--- src/rtl/fairy_muldiv_unit.sv ---
// fairy_muldiv_unit: iterative MULT/MULTU/DIV/DIVU engine with start/busy/valid handshake
// and flush cancel. Multiply is radix-2 shift-add; divide is restoring, one bit per cycle.
// Optional build macro FAIRY_MULDIV_EARLY_OUT_EN: multiplies leave CALC as soon as the
// remaining multiplier magnitude reaches zero (results unchanged, latency shorter).
module fairy_muldiv_unit #(
    parameter int unsigned WIDTH = 32,
    parameter int unsigned CNT_W = 6
) (
    input  logic             clk,
    input  logic             reset,
    input  logic             flush_i,
    input  logic             start_i,
    input  logic [1:0]       op_i,
    input  logic [WIDTH-1:0] a_i,
    input  logic [WIDTH-1:0] b_i,
    output logic             busy_o,
    output logic             valid_o,
    output logic [WIDTH-1:0] hi_o,
    output logic [WIDTH-1:0] lo_o,
    output logic             div_by_zero_o
);

    localparam int unsigned W2 = 2 * WIDTH;

    localparam logic [1:0] S_IDLE = 2'd0;
    localparam logic [1:0] S_CALC = 2'd1;
    localparam logic [1:0] S_FIX  = 2'd2;
    localparam logic [1:0] S_DONE = 2'd3;

    logic [1:0]       state_q, state_d;
    logic [CNT_W-1:0] cnt_q;
    logic [1:0]       op_q;
    logic             sign_a_q, sign_b_q, dbz_q;
    logic [WIDTH-1:0] a_raw_q;
    logic [WIDTH-1:0] opb_q;   // multiplier (shifts right) or divisor
    logic [W2-1:0]    sh_q;    // multiplicand, shifts left each iteration
    logic [W2-1:0]    acc_q;   // product accumulator or {rem, quot}

    logic             accept_c, last_iter_c;
    logic             in_sa_c, in_sb_c;
    logic [WIDTH-1:0] mag_a_c, mag_b_c, mplier_next_c;
    logic [W2-1:0]    acc_mul_c, acc_div_c, prod_fix_c;
    logic [WIDTH:0]   rem_sh_c, diff_c;
    logic [WIDTH-1:0] quot_fix_c, rem_fix_c, res_hi_c, res_lo_c;

    assign accept_c = start_i & ~flush_i & ((state_q == S_IDLE) | (state_q == S_DONE));

    // Operand magnitudes for the accept edge
    always_comb begin
        in_sa_c = ~op_i[0] & a_i[WIDTH-1];
        in_sb_c = ~op_i[0] & b_i[WIDTH-1];
        mag_a_c = in_sa_c ? (WIDTH'(0) - a_i) : a_i;
        mag_b_c = in_sb_c ? (WIDTH'(0) - b_i) : b_i;
    end

    // One iteration of shift-add multiply and restoring divide
    always_comb begin
        mplier_next_c = opb_q >> 1;
        acc_mul_c     = opb_q[0] ? (acc_q + sh_q) : acc_q;
        rem_sh_c      = {acc_q[W2-1:WIDTH], acc_q[WIDTH-1]};
        diff_c        = rem_sh_c - {1'b0, opb_q};
        if (!diff_c[WIDTH])
            acc_div_c = {diff_c[WIDTH-1:0], acc_q[WIDTH-2:0], 1'b1};
        else
            acc_div_c = {rem_sh_c[WIDTH-1:0], acc_q[WIDTH-2:0], 1'b0};
`ifdef FAIRY_MULDIV_EARLY_OUT_EN
        last_iter_c = (cnt_q == CNT_W'(1)) | (~op_q[1] & (mplier_next_c == WIDTH'(0)));
`else
        last_iter_c = (cnt_q == CNT_W'(1));
`endif
    end

    // Sign fix and divide-by-zero override, presented while in FIX
    always_comb begin
        prod_fix_c = (~op_q[0] & (sign_a_q ^ sign_b_q)) ? (W2'(0) - acc_q) : acc_q;
        quot_fix_c = (~op_q[0] & (sign_a_q ^ sign_b_q)) ? (WIDTH'(0) - acc_q[WIDTH-1:0])
                                                         : acc_q[WIDTH-1:0];
        rem_fix_c  = (~op_q[0] & sign_a_q) ? (WIDTH'(0) - acc_q[W2-1:WIDTH])
                                           : acc_q[W2-1:WIDTH];
        if (!op_q[1]) begin
            res_hi_c = prod_fix_c[W2-1:WIDTH];
            res_lo_c = prod_fix_c[WIDTH-1:0];
        end else if (dbz_q) begin
            res_hi_c = a_raw_q;
            res_lo_c = {WIDTH{1'b1}};
        end else begin
            res_hi_c = rem_fix_c;
            res_lo_c = quot_fix_c;
        end
    end

    // Next-state logic; flush returns to IDLE from anywhere
    always_comb begin
        state_d = state_q;
        if (flush_i) begin
            state_d = S_IDLE;
        end else begin
            case (state_q)
                S_IDLE:  if (start_i) state_d = S_CALC;
                S_CALC:  if (last_iter_c) state_d = S_FIX;
                S_FIX:   state_d = S_DONE;
                S_DONE:  state_d = start_i ? S_CALC : S_IDLE;
                default: state_d = S_IDLE;
            endcase
        end
    end

    // State register
    always_ff @(posedge clk) begin
        if (reset) state_q <= S_IDLE;
        else       state_q <= state_d;
    end

    // Datapath: operand capture on accept, one iteration per CALC cycle
    always_ff @(posedge clk) begin
        if (reset) begin
            cnt_q    <= '0;
            op_q     <= '0;
            sign_a_q <= 1'b0;
            sign_b_q <= 1'b0;
            dbz_q    <= 1'b0;
            a_raw_q  <= '0;
            opb_q    <= '0;
            sh_q     <= '0;
            acc_q    <= '0;
        end else if (accept_c) begin
            cnt_q    <= CNT_W'(WIDTH);
            op_q     <= op_i;
            sign_a_q <= in_sa_c;
            sign_b_q <= in_sb_c;
            dbz_q    <= op_i[1] & (b_i == WIDTH'(0));
            a_raw_q  <= a_i;
            opb_q    <= mag_b_c;
            sh_q     <= {WIDTH'(0), mag_a_c};
            acc_q    <= op_i[1] ? {WIDTH'(0), mag_a_c} : W2'(0);
        end else if (state_q == S_CALC) begin
            cnt_q <= cnt_q - CNT_W'(1);
            if (op_q[1]) begin
                acc_q <= acc_div_c;
            end else begin
                acc_q <= acc_mul_c;
                sh_q  <= sh_q << 1;
                opb_q <= mplier_next_c;
            end
        end
    end

    // Registered handshake and result outputs; results load on the FIX->DONE edge
    always_ff @(posedge clk) begin
        if (reset) begin
            busy_o        <= 1'b0;
            valid_o       <= 1'b0;
            hi_o          <= '0;
            lo_o          <= '0;
            div_by_zero_o <= 1'b0;
        end else begin
            busy_o  <= (state_d == S_CALC) | (state_d == S_FIX);
            valid_o <= (state_d == S_DONE);
            if ((state_q == S_FIX) && (state_d == S_DONE)) begin
                hi_o          <= res_hi_c;
                lo_o          <= res_lo_c;
                div_by_zero_o <= op_q[1] & dbz_q;
            end
        end
    end

endmodule

--- config.mk ---
export PLATFORM = ihp-sg13g2
export DESIGN_NAME = fairy_muldiv_unit
export DESIGN_NICKNAME = d
export VERILOG_FILES = /design/src/rtl/fairy_muldiv_unit.sv
export SDC_FILE = /design/constraint.sdc
export NUM_CORES = 1
export LEC_CHECK = 0
export BUFFER_PORTS_ARGS = -buffer_cell sg13g2_buf_2
export CAP_MARGIN = 5
export CELL_PAD_IN_SITES_DETAIL_PLACEMENT = 1
export CELL_PAD_IN_SITES_GLOBAL_PLACEMENT = 1
export CORE_MARGIN = 25
export CORE_UTILIZATION = 52
export CTS_CLUSTER_SIZE = 8
export DETAILED_ROUTE_END_ITERATION = 6
export PLACE_DENSITY = 0.95
export RECOVER_POWER = 50
export SLEW_MARGIN = 10
export SYNTH_ARGS = -nofsm -noshare
export SYNTH_HDL_FRONTEND = slang
export SYNTH_SLANG_ARGS = --single-unit
--- constraint.sdc ---
create_clock -name clk -period 4.19 [get_ports clk]
set_input_delay 0.2095 -clock clk [delete_from_list [all_inputs] [get_ports clk]]
set_output_delay 0.2095 -clock clk [all_outputs]
set_load 0.01 [all_outputs]
==> results of run 1 <==
[logic make-up (layout without fill, tap and decap cells)]
family	after synthesis	count (layout)	share of synthesized area, %
simple gates	1235	1235	25.2
buf+inv	516	546	9.48
mux	8	8	0.357
compound gates	849	849	20.3
xor+xnor	334	334	11.9
flops	272	272	32.7
other cells	1	272	0.0178
[cells in the final DEF, fill, tap and decap left out, types with 41 or more instances in the layout]
| cell | count |
|---|---|
| tiehi | 272 |
| xnor2_1 | 264 |
| nand3_1 | 49 |
| and2_1 | 41 |
| a221oi_1 | 62 |
| nor3_1 | 67 |
| a21oi_1 | 374 |
| xor2_1 | 70 |
| a22oi_1 | 53 |
| dfrbpq_1 | 272 |
| nand2_1 | 480 |
| nor2_1 | 334 |
| buf_1 | 327 |
| buf_2 | 69 |
| nand2b_1 | 77 |
| o21ai_1 | 325 |
| inv_1 | 101 |
| buf_16 | 49 |
[layer usage]
metal | share of wire (%) | up-vias
Metal5 | 0.21 | -
Metal4 | 12 | 48
Metal3 | 39 | 1742
Metal2 | 49 | 11800
Metal1 | - | 11100
[cell type report]
type	count	area share, %
clock buffer	49	4.99
multi-input combinational	2426	52.7
sequential	272	29.9
tie	272	4.43
inverter	101	1.23
timing repair buffer	396	6.73
[per-stage QoR]
step           area (sq um)  instances  util [%]  hold slack [ps]
3_5_place_dp          42500       3467      55.2              298
5_1_grt               44500       3516      57.9             81.9
6_report              44500       3516      57.9              124
2_1_floorplan         42700       3486         -              275
3_3_place_gp          42500       3467      55.2              289
4_1_cts               44700       3516      58.1             70.2
[sequential cells by signal, indices dropped and copies added, names as in the netlist]
signal,cells
a_raw_q,32
acc_q,64
busy_o,1
cnt_q,6
dbz_q,1
div_by_zero_o,1
hi_o,32
lo_o,32
op_q,2
opb_q,32
sh_q,64
sign_a_q,1
sign_b_q,1
state_q,2
valid_o,1
[power groups by stage]
stage | Clock [mW] | Combinational (mW) | Sequential, mW
after global routing | 2.70 | 0.926 | 3.70
final | 2.60 | 0.857 | 3.70
after CTS | 2.59 | 0.825 | 3.69
after floorplan | 0 | 0.637 | 3.66
after detailed placement | 0 | 0.790 | 3.72
after global placement | 0 | 0.747 | 3.71
[final timing paths]
| path | slack, ps | end |
|---|---|---|
| hold / removal | 120 | state_q[1]$_SDFF_PP0_ |
| setup / recovery | 390 | hi_o[24]$_SDFFE_PP0P_ |
| setup reg to reg | 390 | hi_o[24]$_SDFFE_PP0P_ |
| hold reg to reg | 310 | hi_o[21]$_SDFFE_PP0P_ |
==> flow_summary.toml, run 1 <==
[clock_tree]
cts-root-buf = "buf_16"
path_clk_slew_ps = 30
postCtsSetupRepairBufs = 0
cts_resized = 0
clock_latency_ps = 280
cts.sinks = 272
cts_tree = "built"
clockBufferDepth = 3
htree_levels = 3
numCtsBuffers = 43
postCtsHoldBufs = 0

[global_route]
grt_remaining_overflow = 0
antenna_found_initial = 0
gr-usage-metal4_pct = 2.60
grt_use_metal3_pct = 20.4
grt_pass1_wl_mm = 188
grt_util_metal2_pct = 38.6
grt_usage_pct = 14.8
grt_max_degree = 9
grt-busiest-layer = "Metal2"
grt_pass1_vias = 23800

[power_and_ir_drop]
switching_share_pct = 21.7
internal_power_mw = 5.61
p_sw_mw = 1.55
p_leak_nw = 1790
power_density_nw_per_um2 = 161
ir_worst_vdd_uv = 4760
p_seq_share_pct = 51.7
p_clk_share_pct = 36.4
combPwrFrac_pct = 12.0
total_power_mw = 7.16

[logic_synthesis]
synth_area_sq_um = 40700
synth_top_area_cell = "dfrbpq_1"
netlist_instances = 3215
synth_most_common_cell = "nand2_1"
synth_ff_type = "dfrbpq_1"
ys_seq_area_share_pct = 32.7
synth_top_cell_area_share_pct = 32.7
synthDistinctLibCells = 38
yosys-top-cells-area = "dfrbpq_1, xnor2_1, nand2_1"
synthTopCellsByCount = "nand2_1, a21oi_1, buf_1"
ys_ff_latch = 272
yosys_warnings = 1
syn_avg_cell_area_sq_um = 12.7

[critical_path]
path_class = "flip-flop to flip-flop"
cp_top_family = "simple AND/OR/NAND/NOR gates"
critPathSlowestCell = "nor4_2"
cp.arrival_ps = 3950
r2r_start = "acc_q[2]$_SDFFE_PP0P_"
cpMostUsedCell = "and4_1"
worst-path-max-fanout = 7
crit_start = "acc_q[2]$_SDFFE_PP0P_"
crit_path_cell_trace = "nor4_1 > and4_1 > and4_1 > and4_1 > nand4_1 > nor4_2 > nor2b_1 > nand3b_1 > nor4_2 > buf_1 > nand2_2 > nor3_2 > nor2_1 > nor3_2 > a221oi_1 > o21ai_1"
cp_num_cells = 16
crit_required_ps = 4340
critPathBufInv = 1
r2r_cells = 16
end_kind = "flip-flop"
crit_path_max_incr_delay_ps = 370
start_kind = "flip-flop"

[timing]
fmax_mhz = 263
tightestPinTransition_ps = 1090
hold_violations = 0
drv_fanout = 0
rsz0062_at_grt = "no"
slew_violations = 0
setup_viol = 0
skew_ps = 14.4
slew_headroom_pct = 56.6
fin_ws_ps = 385
min_period_ps = 3800
layout_worst_path_cycle_share_pct = 90.8
tns_ps = 0

[run]
cap_viol_max_count = 0

[drt]
ant_nets = 0
drc = 0
drt-initial-drc-count = 2527
vias = 24700
wl_per_cell_microns = 35.7
drt_wl_total_mm = 126
metal3_length_mm = 49.1
metal4_length_mm = 14.7
wl_metal2_mm = 61.4
vias_per_cell = 7.04
dr.pass1.iters = 7

[placed_design]
dpl.hpwl_mm = 92.4
gp_congestion = 0.526
dpl_worst_slack_ps = 836
io_buffers = 136

[finish]
nets = 3582
fill_cells = 5659
multiInputGateArea_sq_um = 23500
regArea_sq_um = 13300
diodes = 0
area_delta_synth_final_pct = 9.44
drive_above_1_share_pct = 4.15

[floorplan]
die_area_sq_um = 109000
die_h_microns = 330
top_level_ports = 137
coreArea_sq_um = 77000
start_util_pct = 52.9
taps = 0
die_w_microns = 330
rows = 73

[min_path]
hp-start = "flush_i"
min_path_cells = 2
hp-class = "primary input to flip-flop"

[status]
status = "finished clean"
No activity file was read; power rests on OpenSTA's default activity.
==> run 2: changes to the inputs <==
--- a/config.mk
+++ b/config.mk
@@ -9,6 +9,7 @@
 export CAP_MARGIN = 5
 export CELL_PAD_IN_SITES_DETAIL_PLACEMENT = 1
 export CELL_PAD_IN_SITES_GLOBAL_PLACEMENT = 1
+export CORE_ASPECT_RATIO = 1.4
 export CORE_MARGIN = 25
 export CORE_UTILIZATION = 52
 export CTS_CLUSTER_SIZE = 8
==> flow_summary.toml, run 2 (synthesized netlist as in run 1, its figures left out) <==
[status]
status = "finished clean"

[drt]
top_layer = "Metal5"
drc = 0
metal3_length_mm = 44.2
wl_metal2_mm = 62.5
metal4_length_mm = 15.6
dr.pass1.iters = 5
ant_nets = 0
vias_per_cell = 6.95
drt-initial-drc-count = 2390
drt_wl_total_mm = 122
vias = 24500
wl_per_cell_microns = 34.7

[clock_tree]
clock_latency_ps = 290
postCtsHoldBufs = 0
htree_levels = 3
numCtsBuffers = 43
cts-root-buf = "buf_16"
path_clk_slew_ps = 30
cts_resized = 0
cts_tree = "built"
clockBufferDepth = 3
postCtsSetupRepairBufs = 0
cts.sinks = 272

[power_and_ir_drop]
internal_power_mw = 5.61
ir_worst_vdd_uv = 3280
p_sw_mw = 1.53
p_clk_share_pct = 36.4
p_seq_share_pct = 51.8
p_leak_nw = 1820
switching_share_pct = 21.4
power_density_nw_per_um2 = 160
combPwrFrac_pct = 11.8

[critical_path]
start_kind = "flip-flop"
crit_required_ps = 4350
worst-path-max-fanout = 8
end_kind = "flip-flop"
cp.arrival_ps = 3850
path_class = "flip-flop to flip-flop"

[global_route]
antenna_found_initial = 0
grt_usage_pct = 14.4
grt_pass1_vias = 23100
grt_remaining_overflow = 0
grt_max_degree = 9
grt_pass1_wl_mm = 181

[min_path]
hp-class = "primary input to flip-flop"

[placed_design]
dpl.hpwl_mm = 94.1
gp_congestion = 0.549
io_buffers = 136
dp_cells = 3476

[finish]
regArea_sq_um = 13300
top_regs = "acc_q (64), sh_q (64)"
fill_cells = 5737
area_delta_synth_final_pct = 9.59
layout_commonest_cell = "nand2_1"
finalNonFillerCells = 3525
diodes = 0
nets = 3591
layout_common_cells = "nand2_1, a21oi_1, nor2_1, buf_1, o21ai_1"
drive_above_1_share_pct = 4.17
multiInputGateArea_sq_um = 23500

[timing]
drv_fanout = 0
slew_headroom_pct = 60.5
fmax_mhz = 271
min_period_ps = 3700
setup_viol = 0
layout_worst_path_cycle_share_pct = 88.2
tightestPinTransition_ps = 989
skew_ps = 20.4
hold_violations = 0
tns_ps = 0
holdWs_ps = 99.7
rsz0062_at_grt = "no"
slew_violations = 0

[floorplan]
rows = 87
taps = 0
die_w_microns = 286
die_h_microns = 381
coreArea_sq_um = 77500
die_area_sq_um = 109000
top_level_ports = 137
start_util_pct = 52.5

[run]
cap_viol_max_count = 0
==> run 2: changes by cell type in the layout (fill, tap and decap cells not counted) <==
cell | before | now
buf_1 | 327 | 334
nor4_1 | 28 | 29
nor4_2 | 5 | 4
buf_2 | 69 | 71
==> run 2: power groups by stage <==
stage          registers [mW]  clock network [mW]  logic, mW
3_3_place_gp             3.71                   0      0.764
2_1_floorplan            3.66                   0      0.637
6_report                 3.69                2.60      0.844
5_1_grt                  3.70                2.68      0.918
3_5_place_dp             3.72                   0      0.801
4_1_cts                  3.69                2.58      0.823
==> run 2: area by class of cell <==
| type | count | area share [%] |
|---|---|---|
| Sequential cell | 272 | 29.9 |
| Timing Repair Buffer | 405 | 6.88 |
| Clock buffer | 49 | 4.98 |
| Tie cell | 272 | 4.43 |
| Multi-Input combinational cell | 2426 | 52.6 |
| Inverter | 101 | 1.23 |
==> run 2: routing by layer <==
| metal | global-route usage [%] | vias up |
|---|---|---|
| Metal5 | 0 | - |
| Metal1 | - | 11200 |
| Metal2 | 38.8 | 11700 |
| Metal3 | 18.2 | 1596 |
| Metal4 | 3.25 | 20 |
==> run 2: final timing paths <==
path | cells after the start | slack (ps) | to | startpoint
setup / recovery | 19 | 490 | acc_q[33]$_SDFFE_PP0P_ | acc_q[35]$_SDFFE_PP0P_
hold reg to reg | 2 | 300 | hi_o[0]$_SDFFE_PP0P_ | hi_o[0]$_SDFFE_PP0P_
hold / removal | 2 | 100 | state_q[1]$_SDFF_PP0_ | flush_i
setup reg to reg | 19 | 490 | acc_q[33]$_SDFFE_PP0P_ | acc_q[35]$_SDFFE_PP0P_
==> run 2: through the flow <==
stage	util (%)	total power [mW]	instance area, sq um	setup slack, ps
6_report	57.5	7.14	44600	493
4_1_cts	57.8	7.10	44800	532
5_1_grt	57.5	7.29	44600	205
2_1_floorplan	-	4.29	42700	1470
3_5_place_dp	54.9	4.52	42500	631
3_3_place_gp	54.9	4.48	42500	828
==> run 2: worst max-delay path: stages, from the launching register on <==
cell and delay [ps]:
dfrbpq_1 240, buf_1 220, inv_1 190, o21ai_1 150, nor2_1 70, a21oi_1 130
a221oi_1 220, nor4_2 380, nor4_1 120, or3_1 230, a221oi_1 210, nor4_1 110
nand3b_1 280, buf_1 280, buf_2 200, nor2_1 130, xor2_1 150, a21oi_1 90
nor2b_1 110, nor2_1 70
==> run 3: changes to the inputs <==
--- a/config.mk
+++ b/config.mk
@@ -5,16 +5,17 @@
 export SDC_FILE = /design/constraint.sdc
 export NUM_CORES = 1
 export LEC_CHECK = 0
+export ABC_AREA = 1
 export BUFFER_PORTS_ARGS = -buffer_cell sg13g2_buf_2
 export CAP_MARGIN = 5
 export CELL_PAD_IN_SITES_DETAIL_PLACEMENT = 1
 export CELL_PAD_IN_SITES_GLOBAL_PLACEMENT = 1
 export CORE_ASPECT_RATIO = 1.4
 export CORE_MARGIN = 25
-export CORE_UTILIZATION = 52
+export CORE_UTILIZATION = 43
 export CTS_CLUSTER_SIZE = 8
 export DETAILED_ROUTE_END_ITERATION = 6
-export PLACE_DENSITY = 0.95
+export PLACE_DENSITY = 0.88
 export RECOVER_POWER = 50
 export SLEW_MARGIN = 10
 export SYNTH_ARGS = -nofsm -noshare
==> constraint.sdc (replaced) <==
create_clock -name clk -period 3 [get_ports clk]
set_input_delay 0.15 -clock clk [delete_from_list [all_inputs] [get_ports clk]]
set_output_delay 0.15 -clock clk [all_outputs]
set_load 0.01 [all_outputs]
==> flow_summary.toml, run 3 <==
[critical_path]
r2r_start = "acc_q[1]$_SDFFE_PP0P_"
end_kind = "flip-flop"
crit_path_max_incr_delay_ps = 260
cpMostUsedCell = "nand2_2"
crit_end = "acc_q[63]$_SDFFE_PP0P_"
crit_required_ps = 3150
path_class = "flip-flop to flip-flop"
ff2ff_setup_slack_ps = -990
cp.arrival_ps = 4150
critPathSlowestCell = "dfrbpq_2"
r2r_cells = 45
start_kind = "flip-flop"
worst-path-max-fanout = 4
crit_start = "acc_q[1]$_SDFFE_PP0P_"
r2r_end = "acc_q[63]$_SDFFE_PP0P_"

[power_and_ir_drop]
switching_share_pct = 24.6
p_sw_mw = 2.65
p_leak_nw = 2190
internal_power_mw = 8.11
total_power_mw = 10.8
power_density_nw_per_um2 = 217
ir_worst_vdd_uv = 6420
p_seq_share_pct = 48.3
combPwrFrac_pct = 16.4
p_clk_share_pct = 35.3

[timing]
tightestPinTransition_ps = 609
fmax_mhz = 250
setup_viol = 94
rsz0062_at_grt = "yes"
min_period_ps = 3990
drv_fanout = 0
slew_headroom_pct = 75.7
slew_violations = 0
hold_violations = 0
layout_worst_path_cycle_share_pct = 133
fin_ws_ps = -993
skew_ps = 19.3

[drt]
ant_nets = 0
vias = 29800
drt-initial-drc-count = 3343
drc = 0
vias_per_cell = 7.07
wl_per_cell_microns = 39.3
dr.pass1.iters = 5
drt_wl_total_mm = 166

[global_route]
grt_usage_pct = 16.2
grt_max_degree = 9
grt_pass1_vias = 27900
grt_remaining_overflow = 0
grt_pass1_wl_mm = 228
antenna_found_initial = 0

[finish]
area_delta_synth_final_pct = 27.7
layout_common_cells = "buf_1, a21oi_1, nand2_1, o21ai_1, nor2_1"
top_regs = "acc_q (64), sh_q (64)"
drive_above_1_share_pct = 11.9
nets = 4280
fin_area_sq_um = 49700
diodes = 0
layout_commonest_cell = "buf_1"

[logic_synthesis]
yosys_warnings = 1
synthDistinctLibCells = 39
synth_most_common_cell = "a21oi_1"
syn_avg_cell_area_sq_um = 12.5
netlist_instances = 3118
synthTopCellsByCount = "a21oi_1, nand2_1, o21ai_1"
synth_area_sq_um = 38900
synth_top_area_cell = "dfrbpq_1"
synth_top_cell_area_share_pct = 34.3
yosys-top-cells-area = "dfrbpq_1, a21oi_1, nand2_1"
ys_ff_latch = 272
synth_ff_type = "dfrbpq_1"
ys_seq_area_share_pct = 34.3

[clock_tree]
numCtsBuffers = 43
path_clk_slew_ps = 40
clock_latency_ps = 300
cts_tree = "built"
clockBufferDepth = 3
cts.sinks = 272
htree_levels = 3
cts-root-buf = "buf_16"

[floorplan]
die_area_sq_um = 123000
start_util_pct = 43.6
die_h_microns = 406
taps = 0
rows = 93
top_level_ports = 137
coreArea_sq_um = 89100
die_w_microns = 304

[placed_design]
placed_area_sq_um = 42800
dpl.hpwl_mm = 91.2
io_buffers = 136
gp_congestion = 0.515

[run]
cap_viol_max_count = 0

[min_path]
hp-class = "primary input to flip-flop"

[status]
status = "finished with violations"
violations = "setup timing"
run 3: cell types whose count changed after synthesis, moves of 33 or more:
cell and change:
a22oi_1 -34, inv_1 +192, xnor2_1 -154, xor2_1 -39, nand2_2 +47, buf_1 -177
nor3_1 -33, nand2b_1 -34, a21oi_1 +135, nand3_1 +76
run 3: kinds of logic (layout without fill, tap and decap cells):
logic type / after synthesis / in the layout / share of synthesized area [%]
and+or+nand+nor: 1168 / 1168 / 24.5
AOI/OAI and AO/OA: 973 / 973 / 24.2
buffers and inverters: 563 / 1388 / 11.8
DFF: 272 / 272 / 34.3
xor gates and xnor gates: 141 / 141 / 5.26
other: 1 / 272 / 0.0187
run 3: worst max-delay path, delay by kind of cell (launching register included):
| kind | cells | cell delay [ps] |
|---|---|---|
| buf+inv | 4 | 360 |
| simple gates | 36 | 2630 |
| compound gates | 4 | 470 |
| flops | 1 | 260 |
| xor+xnor | 1 | 120 |
run 3: timing repair:
action,CTS,global route
setup buffers,505,117
resized for setup,112,159
endpoints found under the setup margin,73,99
hold buffers,1,1
endpoints found under the hold margin,1,1
pin swaps,32,122
run 3: how the worst min path moves through the flow:
stage                                   startpoint                  endpoint  slack [ps]  depth (start not counted)
after floorplan                             a_i[2]   a_raw_q[2]$_SDFFE_PP0P_         250                          2
after global placement    a_raw_q[28]$_SDFFE_PP0P_  a_raw_q[28]$_SDFFE_PP0P_         290                          2
after detailed placement   a_raw_q[9]$_SDFFE_PP0P_   a_raw_q[9]$_SDFFE_PP0P_         300                          2
after CTS                                   a_i[2]   a_raw_q[2]$_SDFFE_PP0P_          40                          3
after global routing                       a_i[18]  a_raw_q[18]$_SDFFE_PP0P_          30                          3
final                                       a_i[8]   a_raw_q[8]$_SDFFE_PP0P_         100                          3
run 3: power by group through the flow:
| stage | Sequential (mW) | Combinational, mW | Clock [mW] |
|---|---|---|---|
| floorplan | 5.16 | 0.823 | 0 |
| global placement | 5.21 | 1.10 | 0 |
| detailed placement | 5.22 | 1.14 | 0 |
| CTS | 5.18 | 1.47 | 3.62 |
| global route | 5.20 | 1.90 | 3.88 |
| finish | 5.20 | 1.76 | 3.80 |
run 3: cell type report:
| cell class | instances | area (sq um) |
|---|---|---|
| Multi-Input combinational cell | 2282 | 21700 |
| Inverter | 316 | 1860 |
| Fill cell | 6807 | 39400 |
| Clock buffer | 49 | 2220 |
| Sequential cell | 272 | 13300 |
| Timing Repair Buffer | 1023 | 8540 |
| Tie cell | 272 | 1970 |
run 3: metrics by stage:
step                std cells  util, %  TNS [ps]  setup WS, ps  hold slack [ps]
floorplan                3389        -         0          11.3              249
global placement         3726     48.0    -19090          -504              292
detailed placement       3726     48.0    -29330          -578              296
CTS                      4280     55.4    -21270          -493             38.7
global route             4214     55.7    -73530         -1140             27.3
finish                   4214     55.7    -54800          -993              104
run 3: metal layers:
| layer | routed length, microns | GRT usage (%) |
|---|---|---|
| Metal2 | 75900 | 42.0 |
| Metal4 | 32600 | 6.34 |
| Metal3 | 56900 | 19.6 |
| Metal5 | 319 | 0 |
